### src/rtl/ts_switch_sequencer_if.sv
// ts_switch_sequencer_if: channel request, packet strobes, mux controls and status of the switch sequencer
interface ts_switch_sequencer_if #(
  parameter int TMO_W = 16,
  parameter int CNT_W = 16
);
  logic [1:0]       req_ch;
  logic             req_en;
  logic [3:0]       byte_valid;
  logic [3:0]       sof;
  logic [TMO_W-1:0] cfg_timeout;
  logic             clr_status;
  logic [1:0]       sel_ch;
  logic             gate;
  logic             busy;
  logic [1:0]       state;
  logic [CNT_W-1:0] switch_count;
  logic             timeout_flag;
  modport master (
    output req_ch, req_en, byte_valid, sof, cfg_timeout, clr_status,
    input  sel_ch, gate, busy, state, switch_count, timeout_flag
  );
  modport slave (
    input  req_ch, req_en, byte_valid, sof, cfg_timeout, clr_status,
    output sel_ch, gate, busy, state, switch_count, timeout_flag
  );
endinterface

### src/rtl/ts_switch_sequencer.sv
// ts_switch_sequencer: packet-aligned switchover of the 4-channel TS output mux with timeout fallback
module ts_switch_sequencer #(
  parameter int TMO_W = 16,
  parameter int CNT_W = 16
) (
  input logic clk,
  input logic rst,
  ts_switch_sequencer_if.slave io
);
  localparam logic [1:0] IDLE = 2'b00, ACTIVE = 2'b01, DRAIN = 2'b10, ALIGN = 2'b11;
  logic [1:0]       state_q, state_d, sel_q, sel_d, tgt_q, tgt_d;
  logic             gate_q, busy_q, flag_q, dis_q, dis_d, inc, tmo_hit, tmo;
  logic [TMO_W-1:0] tmr_q, tmr_d;
  logic [CNT_W-1:0] cnt_q;
  logic [3:0]       sofq;
  assign sofq = io.sof & io.byte_valid;
  assign tmo  = (io.cfg_timeout != '0) && (tmr_q == io.cfg_timeout - TMO_W'(1));
  always_comb begin
    state_d = state_q;
    sel_d   = sel_q;
    tgt_d   = state_q[1] ? io.req_ch : tgt_q;
    dis_d   = dis_q;
    inc     = 1'b0;
    tmo_hit = 1'b0;
    case (state_q)
      IDLE: begin
        if (io.req_en) begin
          state_d = ALIGN;
          tgt_d   = io.req_ch;
        end
      end
      ACTIVE: begin
        if (!io.req_en || io.req_ch != sel_q) begin
          state_d = DRAIN;
          dis_d   = !io.req_en;
          tgt_d   = io.req_ch;
        end
      end
      DRAIN: begin
        // any enabled request in DRAIN leaves disable mode (same channel cancels below)
        if (io.req_en) dis_d = 1'b0;
        if (io.req_en && io.req_ch == sel_q) state_d = ACTIVE;
        else if (sofq[sel_q]) begin
          if (dis_d) state_d = IDLE;
          else if (sofq[tgt_q]) begin
            sel_d   = tgt_q;
            inc     = 1'b1;
            state_d = ACTIVE;
          end else state_d = ALIGN;
        end else if (tmo) begin
          tmo_hit = 1'b1;
          state_d = dis_d ? IDLE : ALIGN;
        end
      end
      default: begin
        if (!io.req_en) state_d = IDLE;
        else if (sofq[io.req_ch]) begin
          sel_d   = io.req_ch;
          inc     = 1'b1;
          state_d = ACTIVE;
        end else if (tmo) tmo_hit = 1'b1;
      end
    endcase
    tmr_d = (state_d[1] && (state_d != state_q || tmo_hit)) ? '0 :
            state_q[1] ? tmr_q + TMO_W'(1) : tmr_q;
  end
  always_ff @(posedge clk) begin
    if (!rst) begin
      state_q <= IDLE;
      sel_q   <= '0;
      tgt_q   <= '0;
      dis_q   <= 1'b0;
      tmr_q   <= '0;
      gate_q  <= 1'b0;
      busy_q  <= 1'b0;
      cnt_q   <= '0;
      flag_q  <= 1'b0;
    end else begin
      state_q <= state_d;
      sel_q   <= sel_d;
      tgt_q   <= tgt_d;
      dis_q   <= dis_d;
      tmr_q   <= tmr_d;
      gate_q  <= state_d[0] ^ state_d[1];
      busy_q  <= state_d[1];
      cnt_q   <= io.clr_status ? '0 : (inc && !(&cnt_q)) ? cnt_q + CNT_W'(1) : cnt_q;
      flag_q  <= io.clr_status ? 1'b0 : (flag_q | tmo_hit);
    end
  end
  assign io.sel_ch       = sel_q;
  assign io.gate         = gate_q;
  assign io.busy         = busy_q;
  assign io.state        = state_q;
  assign io.switch_count = cnt_q;
  assign io.timeout_flag = flag_q;
endmodule

### src/flat_wrapper.sv
// flat-port wrapper written by rule: the top's interface ports become plain ports
module ts_switch_sequencer_flat 
#(
  parameter int TMO_W = 16,
  parameter int CNT_W = 16
)
  (clk, rst, io_req_ch, io_req_en, io_byte_valid, io_sof, io_cfg_timeout, io_clr_status, io_sel_ch, io_gate, io_busy, io_state, io_switch_count, io_timeout_flag);
  ts_switch_sequencer_if #(.TMO_W(TMO_W), .CNT_W(CNT_W)) io_i ();
  input logic clk;
  input logic rst;
  input wire logic [$bits(io_i.req_ch)-1:0] io_req_ch;
  input wire logic [$bits(io_i.req_en)-1:0] io_req_en;
  input wire logic [$bits(io_i.byte_valid)-1:0] io_byte_valid;
  input wire logic [$bits(io_i.sof)-1:0] io_sof;
  input wire logic [$bits(io_i.cfg_timeout)-1:0] io_cfg_timeout;
  input wire logic [$bits(io_i.clr_status)-1:0] io_clr_status;
  output wire logic [$bits(io_i.sel_ch)-1:0] io_sel_ch;
  output wire logic [$bits(io_i.gate)-1:0] io_gate;
  output wire logic [$bits(io_i.busy)-1:0] io_busy;
  output wire logic [$bits(io_i.state)-1:0] io_state;
  output wire logic [$bits(io_i.switch_count)-1:0] io_switch_count;
  output wire logic [$bits(io_i.timeout_flag)-1:0] io_timeout_flag;
  assign io_i.req_ch = io_req_ch;
  assign io_i.req_en = io_req_en;
  assign io_i.byte_valid = io_byte_valid;
  assign io_i.sof = io_sof;
  assign io_i.cfg_timeout = io_cfg_timeout;
  assign io_i.clr_status = io_clr_status;
  assign io_sel_ch = io_i.sel_ch;
  assign io_gate = io_i.gate;
  assign io_busy = io_i.busy;
  assign io_state = io_i.state;
  assign io_switch_count = io_i.switch_count;
  assign io_timeout_flag = io_i.timeout_flag;
  ts_switch_sequencer #(.TMO_W(TMO_W), .CNT_W(CNT_W)) u_core (.clk(clk), .rst(rst), .io(io_i));
endmodule
### config.mk
export PLATFORM = asap7
export DESIGN_NAME = ts_switch_sequencer_flat
export DESIGN_NICKNAME = d
export VERILOG_FILES = /design/src/rtl/ts_switch_sequencer_if.sv /design/src/rtl/ts_switch_sequencer.sv /design/src/flat_wrapper.sv
export SDC_FILE = /design/constraint.sdc
export NUM_CORES = 1
export LEC_CHECK = 0
export ABC_CLOCK_PERIOD_IN_PS = 780
export BUFFER_PORTS_ARGS = -buffer_cell BUFx2_ASAP7_75t_R
export CAP_MARGIN = 20
export CORE_MARGIN = 0.5
export CORE_UTILIZATION = 62
export CORNER = TC
export DETAILED_ROUTE_END_ITERATION = 10
export GPL_TIMING_DRIVEN = 0
export HOLD_SLACK_MARGIN = 10.0
export PLACE_DENSITY = 0.89
export RECOVER_POWER = 50
export SYNTH_ARGS = -nofsm -noshare
export SYNTH_HDL_FRONTEND = slang
export SYNTH_SLANG_ARGS = --single-unit
### constraint.sdc
# times in ps, capacitances in fF
create_clock -name clk -period 780 [get_ports clk]
set_clock_uncertainty 20 [all_clocks]
set_input_delay 117 -clock clk [delete_from_list [all_inputs] [get_ports clk]]
set_output_delay 117 -clock clk [all_outputs]
set_load 0.5 [all_outputs]
==> metrics.yaml, run 1 <==
floorplanning:
  fp.coreArea_um2: 62.58
  dieHeight_um: 9.069
  ios: 53
  row_count: 29
  start_util_pct: 64.52
  die_area_um2: 82.25
  die_w_um: 9.069
worst_setup_path:
  cp-end-kind: "flop"
  path_class: "in -> reg"
  required_ps: 804
  worstSetupStartpointType: "primary input"
  cp.arrival_ps: 497
  cp_max_fo: 10
timing:
  rsz0062_at_grt: "false"
  period_minus_slack_ps: 472.8
  maxSlewHeadroom_pct: 80.85
  finalHoldViolCount: 0
  timing.fmax_mhz: 2115
  setup_viol: 0
  timing.final.crit_share_pct: 60.62
  drv_slew: 0
  tightest_slew_ps: 61.29
  fin_setup_tns_ps: 0
pwr:
  p_leak_uw: 0.04215
  vdd_ir_drop_max_mv: 1.489
  p_per_area_mw_per_mm2: 3467
clocking:
  clk_pin_slew_ps: 48
  cts_tree: "built"
  postCtsHoldBufs: 0
  cts_buffers: 5
  root_buffer: "BUFx2"
  postCtsSetupBuffers: 0
  ctsResizeCount: 0
  htreeDepth: 2
  cts.sinks: 41
  worstSkewPairLatency_ps: 58
  cts_buffer_depth: 2
place:
  portBuffers: 52
  place_area_um2: 45.85
  dpl.hpwl_um: 565.7
  place.gp.congestion: 0.5522
layout:
  fillers: 364
  utilization_pct: 75.05
  syn2layout_area_growth_pct: 16.32
  final_cell_mix: "BUFx2, DFFHQNx1, INVx1, NAND2x1"
  mostFrequentLayoutCell: "BUFx2"
  layout-drive-gt1-share_pct: 43.08
  final_design_area_no_fill_um2: 46.96
  diodes: 0
  num-nets-final: 412
status:
  status: "finished clean"
synth:
  synth_seq_cells: 41
  yosysUniqueCellTypes: 40
  syn_area_um2: 40.37
  synth-seq-area-share_pct: 29.61
  synth_nets: 353
  yosysWarnings: 1
  async_reset_ff_share_pct: 0
  synthFlopType: "DFFHQNx1"
  synth_cells: 323
  synth.avg_cell_area_um2: 0.1250
detailed_routing:
  detail-route-antenna-nets: 0
  vias: 3017
  routed_wl_um: 720
  drt_iter0_drc: 51
  dr.pass1.iters: 3
  drc: 0
  via_per_inst: 6.841
  wire_per_inst_um: 1.633
grt:
  grt_pass1_wl_um: 1208
  grt_usage_pct: 11.51
  grt_pass1_vias: 2881
  gr-total-overflow: 0
  grt_max_degree: 16
hold_path:
  holdCritPathClass: "reg -> reg"
flow_run:
  maxCapViolations: 0
## worst max-delay path, cell delays in order
cell	delay, ps
BUFx2	24
OR4x1	46
BUFx6f	27
OR4x1	42
XNOR2x1	22
OR4x1	41
OR4x1	48
OA21x2	38
NOR3x2	23
BUFx3	32
OA211x2	31
## final timing paths
check / from / endpoint / slack [ps] / depth (start not counted)
max: io_cfg_timeout[1] / u_core.tmr_q[14] / 307 / 11
min: u_core.io.timeout_flag / u_core.io.timeout_flag / 39 / 1
max reg2reg: u_core.io.state[1] / u_core.tmr_q[15] / 307 / 9
min reg2reg: u_core.io.timeout_flag / u_core.io.timeout_flag / 39 / 1
## synth_stat cells, drive strengths merged (2+ instances only)
master	number	area (um2)
XNOR2	13	2.100
NOR3	2	0.4520
AOI211	4	0.6998
OR3	20	1.750
NAND2	23	2.012
NOR2	10	0.8748
INV	37	1.720
AND3	20	1.750
AO21	15	1.327
DFFHQN	41	11.96
OR5	6	0.7144
XOR2	14	2.245
OA21	11	1.123
AND2	18	1.575
BUF	11	1.050
AO32	2	0.2333
OR2	11	0.9623
NAND3	4	0.6415
OAI21	15	1.750
OR4	17	1.750
OA211	20	2.333
## routing by layer
layer	vias to the layer above	GRT usage (%)	routed length (um)	part of all wire (%)
M5	0	3.350	23	3.2
M7	-	0	0	0
M1	1248	-	-	-
M2	1603	24.89	255	35
M4	33	2.127	52	7.2
M3	133	25.03	389	54
M6	0	0	0	0
## metrics by stage
step / power, uW / cells / setup WS, ps / hold slack, ps
after floorplan: 110.8 / 323 / 295.4 / 35.75
after global placement: 120.3 / 433 / 246.7 / 38.17
after detailed placement: 121.0 / 433 / 245.1 / 40.24
after CTS: 163.9 / 441 / 308.9 / 39.31
after global routing: 167.2 / 441 / 296.1 / 40.85
final: 162.8 / 441 / 307.2 / 38.71
## sequential cells by signal, indices dropped and copies added (netlist names)
| register | count |
|---|---|
| u_core.io.switch_count | 16 |
| u_core.tmr_q | 16 |
| u_core.io.sel_ch | 2 |
| u_core.io.state | 2 |
| u_core.tgt_q | 2 |
| u_core.dis_q | 1 |
| u_core.io.gate | 1 |
| u_core.io.timeout_flag | 1 |
## area by class of cell
cell class	instances	area, um2	area share, %
Timing Repair Buffer	52	3.791	8.072
Clock buffer	6	0.8019	1.708
Inverter	37	1.691	3.601
Sequential cell	41	11.96	25.46
Multi-Input combinational cell	234	25.65	54.61
Tap cell	58	1.691	3.601
Buffer	11	0.9623	2.049
Clock inverter	2	0.4228	0.9003
## cells by family after synthesis
kind of cell / Yosys count / share of synthesized area, %
AND/OR/NAND/NOR: 133 / 31.46
AO/OA/AOI/OAI: 74 / 21.31
buffers and inverters: 48 / 6.862
flip-flops: 41 / 29.61
XOR/XNOR: 27 / 10.76
## where the power goes
group / total (uW) / internal [uW] / switching (uW)
Sequential: 68.1 / 66.1 / 1.99
Clock: 45.3 / 21.1 / 24.2
Combinational: 49.3 / 23.9 / 25.5
No activity file was read; power rests on OpenSTA's default activity.
==> run 2, diff against run 1 <==
- ABC_CLOCK_PERIOD_IN_PS: 780 -> 430
- CORE_UTILIZATION: 62 -> 52
- PLACE_DENSITY: 0.89 -> 0.8
- clock period: 780 -> 430 ps (I/O delays scaled with it)
==> metrics.yaml, run 2 (synthesis gave the netlist of run 1 again) <==
worst_setup_path:
  path_buf_inv: 1  # -2
  cp_max_fo: 8  # -2
  crit_end: "u_core.io.switch_count[11]"
  rr_worst_depth: 9  # unchanged
  crit_family: "simple AND/OR/NAND/NOR gates"
  worstSetupStartpointType: "flop"
  path_class: "reg -> reg"
  cp-end-kind: "flop"
  rr_startpoint: "u_core.tgt_q[0]"
  r2r-end: "u_core.io.switch_count[11]"
  cp_common_cell: "OR4x1"
  worstPathCellList: "NAND3x1 > OA211x2 > OR4x1 > OA33x2 > OR3x1 > BUFx2 > OR4x1 > XNOR2x2 > AND2x2"
  worst_path_max_delay_cell: "DFFHQNx1"
  crit_start: "u_core.tgt_q[0]"
  crit_cells: 9  # -2
  cp.arrival_ps: 449  # -48 ps
  required_ps: 455  # -349 ps
  rrSetupSlack_ps: 7  # -301 ps
  slowest_delay_ps: 77  # +29 ps
detailed_routing:
  drc: 0  # unchanged
  vias: 3106  # +2.9%
  routed_wl_um: 726  # +0.83%
  via_per_inst: 6.796  # -0.65%
  dr.pass1.iters: 2  # -1
  wire_per_inst_um: 1.589  # -2.7%
  drt_iter0_drc: 45  # -12%
  detail-route-antenna-nets: 0  # unchanged
grt:
  grt_pass1_wl_um: 1208  # unchanged
  grt_pass1_vias: 2899  # +0.62%
  grt_max_degree: 16  # unchanged
  gr-total-overflow: 0  # unchanged
  grt_usage_pct: 9.248  # -2.3 points
clocking:
  clk_pin_slew_ps: 44  # -4 ps
  cts_buffer_depth: 2  # unchanged
  cts_tree: "built"
  worstSkewPairLatency_ps: 58  # about the same
  root_buffer: "BUFx2"
  htreeDepth: 2  # unchanged
  cts.sinks: 41  # unchanged
  cts_buffers: 5  # unchanged
floorplanning:
  die_area_um2: 96.26  # +17%
  start_util_pct: 53.41  # -11 points
  ios: 53  # unchanged
  fp.coreArea_um2: 75.58  # +21%
  row_count: 32  # +10%
  die_w_um: 9.811  # +8.2%
  dieHeight_um: 9.811  # +8.2%
timing:
  timing.final.crit_share_pct: 98.43
  setup_viol: 0  # unchanged
  timing.fmax_mhz: 2363
  fin_setup_tns_ps: 0  # unchanged
  period_minus_slack_ps: 423.2
  whs_ps: 23.03  # -15.67 ps
  finalHoldViolCount: 0  # unchanged
  tightest_slew_ps: 67.01  # +5.718 ps
  drv_slew: 0  # unchanged
  maxSlewHeadroom_pct: 79.06  # -1.8 points
pwr:
  fin_total_pwr_uw: 298.9  # +84%
  p_per_area_mw_per_mm2: 6198  # +79%
  p_leak_uw: 0.04448  # +5.5%
  vdd_ir_drop_max_mv: 2.071  # +39%
flow_run:
  maxCapViolations: 0  # unchanged
hold_path:
  hold_depth: 2  # +1
  holdCritPathClass: "in -> reg"
  min_from: "io_req_ch[1]"
place:
  dpl.hpwl_um: 561.6  # -0.72%
  place.gp.congestion: 0.5516  # -0.11%
  portBuffers: 52  # unchanged
layout:
  mostFrequentLayoutCell: "BUFx2"
  multiInputGateArea_um2: 25.66  # about the same
  diodes: 0  # unchanged
  final_cell_mix: "BUFx2, DFFHQNx1, INVx1, NAND2x1"
  layout-drive-gt1-share_pct: 45.80  # +2.7 points
  fillers: 419  # +15%
  syn2layout_area_growth_pct: 19.43
  num-nets-final: 422  # +2.4%
  final-seq-area_um2: 11.98  # +0.24%
status:
  status: "finished clean"
==> run 2: cell count changes in the layout (fill, tap and decap cells not counted), sizes merged <==
cell  delta
BUF     +10
==> run 2: report_power, final <==
group	total (uW)	switching, uW	internal, uW
Combinational	93.2	46.9	46.3
Sequential	124	3.61	120
Clock	82.0	43.7	38.3
Total	299	94.2	205
==> run 2: layout make-up <==
cell class | instances | share of cell area (%)
clock buffers | 6 | 1.663
flip-flops and latches | 41 | 24.86
plain buffers | 11 | 2.298
inverters | 37 | 3.598
well taps | 64 | 3.871
clock inverters | 2 | 0.8769
repair buffers | 62 | 9.616
multi-input cells | 234 | 53.22
==> run 2: how the worst min path moves through the flow <==
stage | endpoint | slack (ps)
2_1_floorplan | u_core.io.timeout_flag | 36
3_3_place_gp | u_core.io.timeout_flag | 38
3_5_place_dp | u_core.io.timeout_flag | 39
4_1_cts | u_core.tgt_q[1] | 21
5_1_grt | u_core.tgt_q[1] | 20
6_report | u_core.tgt_q[1] | 23
==> run 2: metrics by stage <==
step,worst slack (ps),area [um2],utilization [%],instances
2_1_floorplan,-0.9626,40.40,-,323
3_3_place_gp,-47.90,46.06,60.94,439
3_5_place_dp,-51.89,46.06,60.94,439
4_1_cts,2.932,47.88,63.35,454
5_1_grt,-0.4243,48.22,63.79,457
6_report,6.767,48.22,63.79,457
==> run 2: metal layers <==
metal,up-vias,routed length (um),GRT usage (%)
M1,1269,-,-
M6,0,0,0
M7,-,0,0
M3,146,374,19.34
M5,0,18,2.488
M4,31,49,2.058
M2,1660,284,20.71
==> run 2: worst reg2reg max path: cells and delay by family (launching register included) <==
| family | cells | stage delay (ps) |
|---|---|---|
| AOI/OAI and AO/OA | 2 | 90 |
| xor gates and xnor gates | 1 | 33 |
| buffers and inverters | 1 | 30 |
| DFF | 1 | 77 |
| and+or+nand+nor | 5 | 163 |
==> run 2: timing repair <==
item,in CTS,in global routing
hold buffers,2,0
pin swaps,4,3
gates resized for setup,1,6
setup endpoints to repair,2,7
setup buffers,5,3
gates cloned,0,0
endpoints found under the hold margin,1,0
==> run 3, diff against run 2 <==
- ABC_AREA: not set -> 1
- BUFFER_PORTS_ARGS: -buffer_cell BUFx2_ASAP7_75t_R -> not set
- CORE_MARGIN: 0.5 -> 0.75
- CORE_UTILIZATION: 52 -> 58
- DONT_BUFFER_PORTS: not set -> 1
==> metrics.yaml, run 3 <==
grt:
  grt_pass1_wl_um: 1345  # +11%
  grt_max_degree: 15  # -1
  grt_usage_pct: 9.105  # -0.14 points
  grt_pass1_vias: 3138  # +8.2%
  gr-total-overflow: 0  # unchanged
timing:
  drv_slew: 0  # unchanged
  period_minus_slack_ps: 414.3  # -8.973 ps
  maxSlewHeadroom_pct: 70.03  # -9.0 points
  tightest_slew_ps: 95.90  # +28.90 ps
  whs_ps: 16.57  # -6.467 ps
  timing.final.crit_share_pct: 96.34  # -2.1 points
  finalHoldViolCount: 0  # unchanged
  timing.fmax_mhz: 2414  # +2.2%
  setup_viol: 0  # unchanged
  rsz0062_at_grt: "false"
  fin_setup_tns_ps: 0  # unchanged
synth:
  synth_nets: 447  # +27%
  yosys.area.top_type_share_pct: 24.64  # -5.0 points
  yosysWarnings: 1  # unchanged
  synthFlopType: "DFFHQNx1"
  synth_area_leaders: "DFFHQNx1, NOR2x1, NAND2x1"
  synth.avg_cell_area_um2: 0.1164  # -6.9%
  synth_cells: 417  # +29%
  synth_common_cells: "INVx1, NOR2x1, NAND2x1"
  synth_top_cell_by_area: "DFFHQNx1"
  synth_seq_cells: 41  # unchanged
  async_reset_ff_share_pct: 0  # unchanged
  yosysMostFrequentCell: "INVx1"
  synth-seq-area-share_pct: 24.64  # -5.0 points
  syn_area_um2: 48.52  # +20%
  yosysUniqueCellTypes: 30  # -25%
hold_path:
  whs_endpoint: "u_core.io.switch_count[14]"
  hold_depth: 3  # +1
  min_from: "io_clr_status"
  holdCritPathClass: "in -> reg"
clocking:
  cts_buffers: 5  # unchanged
  worstSkewPairLatency_ps: 57  # about the same
  cts.sinks: 41  # unchanged
  cts_buffer_depth: 2  # unchanged
  root_buffer: "BUFx2"
  htreeDepth: 2  # unchanged
  cts_tree: "built"
  clk_pin_slew_ps: 44  # about the same
detailed_routing:
  wire_per_inst_um: 1.585  # -0.25%
  wl_m2_um: 287  # +1.1%
  via_per_inst: 6.396  # -5.9%
  dr.pass1.iters: 4  # +2
  vias: 3249  # +4.6%
  detail-route-antenna-nets: 0  # unchanged
  drc: 0  # unchanged
  routed_wl_um: 805  # +11%
  wl_m3_um: 401  # +7.2%
  drt_iter0_drc: 36  # -20%
  wl_m4_um: 80  # +63%
floorplanning:
  ios: 53  # unchanged
  die_w_um: 10.65  # +8.5%
  die_area_um2: 113.3  # +18%
  row_count: 33  # +3.1%
  start_util_pct: 59.67  # +6.3 points
  dieHeight_um: 10.65  # +8.5%
  fp.coreArea_um2: 81.31  # +7.6%
flow_run:
  maxCapViolations: 0  # unchanged
layout:
  final_cell_mix: "INVx1, NOR2x1, NAND2x1, DFFHQNx1, AOI21x1"
  diodes: 0  # unchanged
  num-nets-final: 471  # +12%
  mostFrequentLayoutCell: "INVx1"
  layout-drive-gt1-share_pct: 27.15  # -19 points
  utilization_pct: 65.00  # +1.2 points
  syn2layout_area_growth_pct: 8.925
worst_setup_path:
  required_ps: 453  # -3 ps
  rrSetupSlack_ps: 19  # +13 ps
  r2r-end: "u_core.io.switch_count[13]"
  path_class: "in -> reg"
  crit_start: "io_cfg_timeout[0]"
  worstSetupStartpointType: "primary input"
  cp-end-kind: "flop"
  rr_startpoint: "u_core.io.sel_ch[0]"
  cp_max_fo: 10  # +2
  cp.arrival_ps: 437  # -12 ps
  rr_worst_depth: 14  # +5
place:
  portBuffers: 0  # -100%
  dpl.hpwl_um: 647.6  # +15%
  place.gp.congestion: 0.5277  # -4.3%
pwr:
  p_per_area_mw_per_mm2: 5788  # -6.6%
  p_leak_uw: 0.04343  # -2.4%
  vdd_ir_drop_max_mv: 1.779  # -14%
status:
  status: "finished clean"
-- run 3: cell count changes after synthesis, moves of 14 or more --
cell	change
AOI21x1	+23
INVx1	+34
NOR2x1	+44
OA211x2	-15
OR4x1	-14
NOR2x2	+15
NAND2x1	+22
-- run 3: worst max path at each step --
stage                            endpoint  depth (start not counted)  slack [ps]
3_5_place_dp             u_core.tmr_q[10]                         17         -51
3_3_place_gp              u_core.tmr_q[6]                         17         -47
4_1_cts        u_core.io.switch_count[13]                         14           4
2_1_floorplan            u_core.tmr_q[10]                         16         -14
6_report                  u_core.tmr_q[9]                         16          16
5_1_grt        u_core.io.switch_count[13]                         14           4
-- run 3: metrics by stage --
stage	worst slack (ps)	total power [uW]	area [um2]	std cells
final	15.74	305.9	52.85	508
after CTS	4.214	303.8	52.12	499
after global placement	-46.81	223.1	50.45	483
after detailed placement	-50.92	224.2	50.45	483
after floorplan	-13.77	216.0	48.52	417
after global routing	3.883	315.7	52.85	508
-- run 3: area by class of cell --
cell class	count	area (um2)
timing repair buffer	17	1.371
fill	481	28.46
tap	66	1.925
sequential	41	11.96
multi-input combinational	299	32.78
inverter	71	3.135
clock inverter	2	0.1750
clock buffer	6	0.8019
buffer	6	0.7144
-- run 3: timing repair --
action,in CTS,in global routing
setup buffers,3,6
pin swaps,0,2
hold buffers,5,3
hold endpoints to repair,14,3
endpoints found under the setup margin,8,11
resized for setup,2,2
-- run 3: power breakdown --
part,switching (uW),total [uW],internal [uW]
logic,58.6,101,42.3
registers,3.84,125,121
clock network,42.8,80.3,37.4
-- run 3: layer usage --
layer	vias to the layer above	part of all wire, %	GRT usage [%]
M1	1365	-	-
M2	1705	36	19.17
M3	147	50	19.07
M4	32	9.9	3.177
M5	0	4.5	2.705
M6	0	0	0
M7	-	0	0
-- run 3: cells by family (layout without fill, tap and decap cells) --
kind of cell / after synthesis / after routing / synth area share, %
and+or+nand+nor: 192 / 192 / 39.54
AOI/OAI and AO/OA: 70 / 70 / 15.66
buffers and inverters: 77 / 102 / 7.933
DFF: 41 / 41 / 24.64
xor gates and xnor gates: 37 / 37 / 12.23
-- run 3: critical path: stages --
cell     delay, ps
BUFx6f          16
NOR2x2          24
NAND2x1         45
NOR2x2          40
NAND3x1         30
XNOR2x2         43
INVx1           12
NAND2x1         11
NOR2x1          13
AOI21x1         14
OAI21x1         20
NAND3x1         13
AOI21x1         15
OAI21x1         20
BUFx12f         29
NOR2x2          13
